==> src/rtl/oam_pkg.sv <==
// Shared OAM / sprite-slot types for the per-scanline sprite scheduler.
package oam_pkg;

    // OAM entry field positions
    localparam int unsigned OamRefLsb    = 0;
    localparam int unsigned OamXLsb      = 8;
    localparam int unsigned OamYLsb      = 18;
    localparam int unsigned OamPrioBit   = 28;
    localparam int unsigned OamXflipBit  = 29;
    localparam int unsigned OamYflipBit  = 30;
    localparam int unsigned OamEnableBit = 31;

    typedef struct packed {
        logic       enable;
        logic       yflip;
        logic       xflip;
        logic       prio;
        logic [9:0] y;
        logic [9:0] x;
        logic [7:0] spriteref;
    } oam_entry_t;

    typedef struct packed {
        logic       prio;
        logic       xflip;
        logic [3:0] row;
        logic [9:0] x;
        logic [7:0] spriteref;
    } sprite_slot_t;

    typedef enum logic [1:0] {
        StIdle,
        StScan,
        StFinish
    } eval_state_e;

    // Unpack a raw OAM word into its named fields.
    function automatic oam_entry_t decode_entry(input logic [31:0] raw);
        oam_entry_t e;
        e.spriteref = raw[OamRefLsb +: 8];
        e.x         = raw[OamXLsb +: 10];
        e.y         = raw[OamYLsb +: 10];
        e.prio      = raw[OamPrioBit];
        e.xflip     = raw[OamXflipBit];
        e.yflip     = raw[OamYflipBit];
        e.enable    = raw[OamEnableBit];
        return e;
    endfunction

endpackage

==> src/rtl/sprite_slot_bank.sv <==
// Double-buffered sprite slot storage: back bank written during a scan, front bank
// read by the renderer; a swap strobe flips which bank is front.
module sprite_slot_bank
    import oam_pkg::*;
#(
    parameter int unsigned Depth = 8
) (
    input  logic                     clk,
    input  logic                     reset,
    input  logic                     wr_en,
    input  logic [$clog2(Depth)-1:0] wr_idx,
    input  sprite_slot_t             wr_data,
    input  logic                     swap,
    input  logic [$clog2(Depth)-1:0] rd_idx,
    output sprite_slot_t             rd_data
);

    sprite_slot_t mem_q [2][Depth];
    logic         front_q, front_d;

    // Flip the front/back assignment on swap.
    always_comb begin
        front_d = front_q;
        if (swap) begin
            front_d = ~front_q;
        end
    end

    // Bank-select flop.
    always_ff @(posedge clk or posedge reset) begin
        if (reset) begin
            front_q <= 1'b0;
        end else begin
            front_q <= front_d;
        end
    end

    // Slot storage is deliberately not reset; the count qualifies valid slots.
    always_ff @(posedge clk) begin
        if (wr_en) begin
            mem_q[~front_q][wr_idx] <= wr_data;
        end
    end

    assign rd_data = mem_q[front_q][rd_idx];

endmodule

==> src/rtl/sprite_line_evaluator.sv <==
// Per-scanline sprite scheduler: walks OAM once per line_start, collects up to
// MaxPerLine intersecting sprites in OAM order into a double-buffered slot list.
// Optional feature macro: SPRITE_OVERFLOW_EN (full scan + overflow reporting);
// when undefined the scan ends as soon as the list fills and overflow reads 0.
module sprite_line_evaluator
    import oam_pkg::*;
#(
    parameter int unsigned OAMObjects   = 64,
    parameter int unsigned MaxPerLine   = 8,
    parameter int unsigned SpriteHeight = 16
) (
    input  logic                          clk,
    input  logic                          reset,
    input  logic                          line_start,
    input  logic [9:0]                    line_y,
    output logic [$clog2(OAMObjects)-1:0] oam_addr,
    input  logic [31:0]                   oam_data,
    input  logic [$clog2(MaxPerLine)-1:0] slot_sel,
    output logic [23:0]                   slot_data,
    output logic [$clog2(MaxPerLine):0]   slot_count,
    output logic                          busy,
    output logic                          done,
    output logic                          overflow
);

    localparam int unsigned AddrW = $clog2(OAMObjects);
    localparam int unsigned IdxW  = $clog2(MaxPerLine);
    localparam int unsigned CntW  = IdxW + 1;

    localparam logic [AddrW-1:0] LastAddr = AddrW'(OAMObjects - 1);
    localparam logic [CntW-1:0]  MaxCnt   = CntW'(MaxPerLine);
    localparam logic [9:0]       HeightY  = 10'(SpriteHeight);
    localparam logic [3:0]       RowMax   = 4'(SpriteHeight - 1);

`ifdef SPRITE_OVERFLOW_EN
    localparam bit EarlyExit = 1'b0;
`else
    localparam bit EarlyExit = 1'b1;
`endif

    eval_state_e     state_q, state_d;
    logic [AddrW-1:0] addr_q, addr_d;
    logic [9:0]      line_q, line_d;
    logic [CntW-1:0] back_cnt_q, back_cnt_d;
    logic [CntW-1:0] front_cnt_q, front_cnt_d;
    logic            busy_q, busy_d;
    logic            done_q, done_d;

    oam_entry_t      entry;
    logic [9:0]      dy;
    logic            hit;
    logic            back_full;
    logic            wr_en;
    logic            swap;
    sprite_slot_t    wr_slot;
    sprite_slot_t    rd_slot;

    // Hit test and slot formatting for the entry currently on the OAM bus.
    always_comb begin
        entry             = decode_entry(oam_data);
        dy                = line_q - entry.y;
        hit               = entry.enable && (dy < HeightY);
        back_full         = (back_cnt_q == MaxCnt);
        wr_slot.prio      = entry.prio;
        wr_slot.xflip     = entry.xflip;
        wr_slot.row       = entry.yflip ? (RowMax - dy[3:0]) : dy[3:0];
        wr_slot.x         = entry.x;
        wr_slot.spriteref = entry.spriteref;
    end

    // Scan sequencing; line_start in any state (re)starts a scan.
    always_comb begin
        state_d     = state_q;
        addr_d      = addr_q;
        line_d      = line_q;
        back_cnt_d  = back_cnt_q;
        front_cnt_d = front_cnt_q;
        wr_en       = 1'b0;
        swap        = 1'b0;
        unique case (state_q)
            StIdle: begin
            end
            StScan: begin
                if (!line_start) begin
                    if (hit && !back_full) begin
                        wr_en      = 1'b1;
                        back_cnt_d = back_cnt_q + CntW'(1);
                    end
                    if ((addr_q == LastAddr) ||
                        (EarlyExit && hit && (back_cnt_q == MaxCnt - CntW'(1)))) begin
                        state_d = StFinish;
                    end else begin
                        addr_d = addr_q + AddrW'(1);
                    end
                end
            end
            StFinish: begin
                swap        = 1'b1;
                front_cnt_d = back_cnt_q;
                state_d     = StIdle;
            end
            default: begin
                state_d = StIdle;
            end
        endcase
        if (line_start) begin
            state_d    = StScan;
            line_d     = line_y;
            addr_d     = '0;
            back_cnt_d = '0;
        end
        busy_d = (state_d != StIdle);
        done_d = (state_d == StFinish);
    end

    // FSM state, counters and registered status outputs.
    always_ff @(posedge clk or posedge reset) begin
        if (reset) begin
            state_q     <= StIdle;
            addr_q      <= '0;
            line_q      <= '0;
            back_cnt_q  <= '0;
            front_cnt_q <= '0;
            busy_q      <= 1'b0;
            done_q      <= 1'b0;
        end else begin
            state_q     <= state_d;
            addr_q      <= addr_d;
            line_q      <= line_d;
            back_cnt_q  <= back_cnt_d;
            front_cnt_q <= front_cnt_d;
            busy_q      <= busy_d;
            done_q      <= done_d;
        end
    end

`ifdef SPRITE_OVERFLOW_EN
    logic back_ovf_q, back_ovf_d;
    logic ovf_q, ovf_d;

    // Remember hits dropped for lack of slots; publish with the list swap.
    always_comb begin
        back_ovf_d = back_ovf_q;
        ovf_d      = ovf_q;
        if ((state_q == StScan) && hit && back_full) begin
            back_ovf_d = 1'b1;
        end
        if (swap) begin
            ovf_d = back_ovf_q;
        end
        if (line_start) begin
            back_ovf_d = 1'b0;
        end
    end

    // Overflow flags.
    always_ff @(posedge clk or posedge reset) begin
        if (reset) begin
            back_ovf_q <= 1'b0;
            ovf_q      <= 1'b0;
        end else begin
            back_ovf_q <= back_ovf_d;
            ovf_q      <= ovf_d;
        end
    end

    assign overflow = ovf_q;
`else
    assign overflow = 1'b0;
`endif

    sprite_slot_bank #(
        .Depth (MaxPerLine)
    ) u_bank (
        .clk     (clk),
        .reset   (reset),
        .wr_en   (wr_en),
        .wr_idx  (back_cnt_q[IdxW-1:0]),
        .wr_data (wr_slot),
        .swap    (swap),
        .rd_idx  (slot_sel),
        .rd_data (rd_slot)
    );

    assign oam_addr   = addr_q;
    assign slot_data  = rd_slot;
    assign slot_count = front_cnt_q;
    assign busy       = busy_q;
    assign done       = done_q;

endmodule

==> config.mk <==
export PLATFORM = ihp-sg13g2
export DESIGN_NAME = sprite_line_evaluator
export DESIGN_NICKNAME = d
export VERILOG_FILES = /design/src/rtl/oam_pkg.sv /design/src/rtl/sprite_slot_bank.sv /design/src/rtl/sprite_line_evaluator.sv
export SDC_FILE = /design/constraint.sdc
export NUM_CORES = 1
export LEC_CHECK = 0
export BUFFER_PORTS_ARGS = -buffer_cell sg13g2_buf_2
export CORE_MARGIN = 20
export CORE_UTILIZATION = 55
export CTS_BUF_LIST = sg13g2_buf_8
export DETAILED_ROUTE_END_ITERATION = 10
export PLACE_DENSITY = 0.85
export SLEW_MARGIN = 20
export SYNTH_ARGS = -nofsm -noshare
export SYNTH_HDL_FRONTEND = slang
export SYNTH_SLANG_ARGS = --single-unit
==> constraint.sdc <==
create_clock -name clk -period 2.4 [get_ports clk]
set_input_delay 0.24 -clock clk [delete_from_list [all_inputs] [get_ports clk]]
set_output_delay 0.24 -clock clk [all_outputs]
set_load 0.02 [all_outputs]
==> results.md <==
* Gr busiest metal: Metal2
* Synth top area share at 0.555
* Gr ovfl total at 0
* GPL Wtd Cong at 0.507
* Fraction of layout cells with a size suffix above 1 at 0.128
* Period Utilization, post-route at 0.944
* Avg WL per Cell at 33.0 um
* Routed Antenna Nets at 0
* Layout area overhead at 12.9%
* Clk sinks at 412
* Die Height at 297 um
* CP endpoint kind: flip-flop
* I/O pins at 85
* Later-pin clock latency in the skew report at 310 ps
* Initial antenna violation count at 0
* Largest family of logic cells by synthesized area: multiplexers
* Detailed Routing Iterations Pass 1 at 5
* Max-slew violations at 0
* Startpoint Class: flip-flop
* Worst slew pin tran at 467 ps
* Rel. slew slack at 0.814
* Core Footprint at 65000 um2
* Residual DRC at 0
* Hold Startpoint: line_y[5]
* FF+latch count, synth at 412
* Gr usage total at 0.0886
* Antenna Cells at 0
* Min cycle time layout at 2270 ps
* Mux contribution to synthesized area at 0.327
* Top cells by area, synth: dfrbpq_1, mux2_1, mux4_1
* Compound-gate portion of the synthesized area at 0.0110
* Ys flop type: dfrbpq_1
* Post-Route WL at 61200 um
* Peak supply drop at 0.00503 V
* Cell taking the most area after synthesis: dfrbpq_1
* CP max FO at 8
* Sw frac at 0.151
* Vias in the first global route at 12500
* Grt Metal4 use at 0.0000966
* Origin of the worst setup path: line_q[1]
* Reg2reg start: line_q[1]
* Comb power frac at 0.051
* PortBufs at 83
* Final hold vios at 0
* Root Buffer Master: buf_8
* Clock Power Share at 0.264
* Drt via density at 6.09
* Dpl hpwl at 45500 um
* Initial DRC count at 480
* Worst Clk Skew at 20.1 ps
* Post-synthesis simple-gate area fraction at 0.0369
* # rows at 67
* Worst EP arrival at 2440 ps
* Initial Utilization at 0.559
* RSZ-0062 raised after global routing: true
* # hold bufs at CTS at 0
* Tapcells at 0
* P_leak at 1760 nW
* Global-route wire length before repair at 92500 um
* Vias at 11300
* Max-fanout violation count at 0
* Avg Inst Size Synth at 27.9 um2
* Mapped Area at 36300 um2
* Synth warn at 1
* Worst path required time at 2580 ps
* Seq pwr share at 0.685
* Hold path depth at 3
* Chip Width at 297 um
* GRT Metal2 Usage at 0.216
* Final Cell Area at 41000 um2
* Pwr dens at 339 nW/um2
* Die ar. at 88200 um2
* Placed cell area at 39500 um2
* CTS tree: built
* Psw at 2.10 mW
* Worst-path clk slew at 30 ps
* Cell variety after synth at 38
* Metal3 Use GR at 0.145
* Setup Viol. Count Final at 0
* Total power after layout at 13.9 mW
* Worst setup path category: flip-flop to flip-flop
* Status: finished clean
* CTS Buf Count at 61
* Cells after Synth at 1301
* Internal at 11.8 mW
* XOR/XNOR Fraction of Synth Area at 0.00559
* Largest net degree at the start of global routing at 9
* Max cap viols at 0
* Hold Crit Class: primary input to flip-flop
* # H-tree levels at 3
* Clock tree buffer depth at 3
* Worst-case reg-to-reg path depth at 10
* Seq/Total Area, Yosys at 0.555
* Final Net Count at 1897
* Max Freq at 441 MHz
[cells in the mapped netlist (8+ instances only)]
cell type and n:
nand2_1 14, and2_1 10, nand3_1 13, nor3_2 14, mux4_1 120, nor3_1 8
mux2_1 401, buf_1 98, xnor2_1 10, buf_8 45, buf_4 9, inv_1 18
nor2b_1 17, nand2b_1 9, a21oi_1 11, o21ai_1 21, dfrbpq_1 412, nor2_1 13
[state kept, by name (all words and copies together), names as in the netlist]
| signal | flops |
|---|---|
| slot_count | 4 |
| u_bank.front_q | 1 |
| u_bank.mem_q | 384 |
| oam_addr | 6 |
| done | 1 |
| busy | 1 |
| state_q | 1 |
| back_cnt_q | 4 |
| line_q | 10 |
[cell usage in the layout, fill, tap and decap left out, types with 3 or more instances in the layout]
cell and instances:
nand2_1 14, o21ai_1 21, inv_1 18, nand4_1 6
a221oi_1 6, tiehi 384, buf_8 87, nand2b_1 9
xnor2_1 10, nor3_2 14, buf_2 117, a21oi_1 11
mux2_1 401, nor2b_1 17, nand3_1 13, xor2_1 4
and4_1 5, and3_1 4, buf_4 12, or2_1 3
nor3_1 8, nor4_1 3, dfrbpq_1 412, buf_1 115
mux4_1 120, and2_1 10, nor2_1 13
[metal layers]
metal | up-vias | routed length (um)
Metal1 | 5916 | -
Metal2 | 5229 | 32700
Metal3 | 134 | 27700
Metal4 | 2 | 772
Metal5 | - | 15
[cells by family (layout without fill, tap and decap cells)]
family / count (synthesis) / after routing
buffers and inverters: 182 / 350
xor gates and xnor gates: 14 / 14
and+or+nand+nor: 129 / 129
AOI/OAI and AO/OA: 40 / 40
DFF: 412 / 412
other: 2 / 385
muxes: 522 / 522
[path summary, 6_finish.rpt]
path,slack (ps),end
setup / recovery,130,u_bank.mem_q[1][28]
hold / removal,100,line_q[5]
setup reg to reg,130,u_bank.mem_q[1][28]
hold reg to reg,320,u_bank.mem_q[0][94]
max in group asynchronous,1640,line_q[2]
min in group asynchronous,240,oam_addr[3]
[cell type report]
class,count,area (um2)
clock buffer,65,1530
fill,2920,24000
tie,385,2790
multi-input combinational,705,13800
timing repair buffer,266,2590
inverter,18,98.0
clock inverter,1,10.9
sequential,412,20200
[power by group through the flow]
stage	sequential, mW	combinational (mW)	clock [mW]
finish	9.52	0.711	3.67
global route	9.52	0.771	3.91
CTS	9.52	0.699	3.68
detailed placement	9.62	0.697	0
global placement	9.61	0.679	0
floorplan	9.60	0.600	0
[timing repair]
action                                  in CTS  in global routing
gates resized for setup                      0                  0
setup buffers                                0                  1
endpoints found under the hold margin        0                  0
endpoints found under the setup margin       0                 15
[per-stage QoR]
step / setup WS [ps] / TNS [ps] / hold slack (ps) / cells / utilization
detailed placement: 19.5 / 0 / 309 / 1785 / 0.607
CTS: 119 / 0 / 69.4 / 1851 / 0.630
global route: -1.80 / -1.80 / 61.9 / 1852 / 0.631
finish: 134 / 0 / 97.3 / 1852 / 0.631
floorplan: 524 / 0 / 293 / 1684 / -
global placement: 24.6 / 0 / 307 / 1785 / 0.607
[worst max-delay path: stages (launching register included)]
cell,delay [ps]
dfrbpq_1,220
nand2b_2,60
a221oi_1,260
nor2_1,140
nor4_1,180
nor2b_1,60
or4_1,320
buf_2,190
nor3_2,220
buf_2,260
mux2_1,210
No activity file was read; power rests on OpenSTA's default activity.
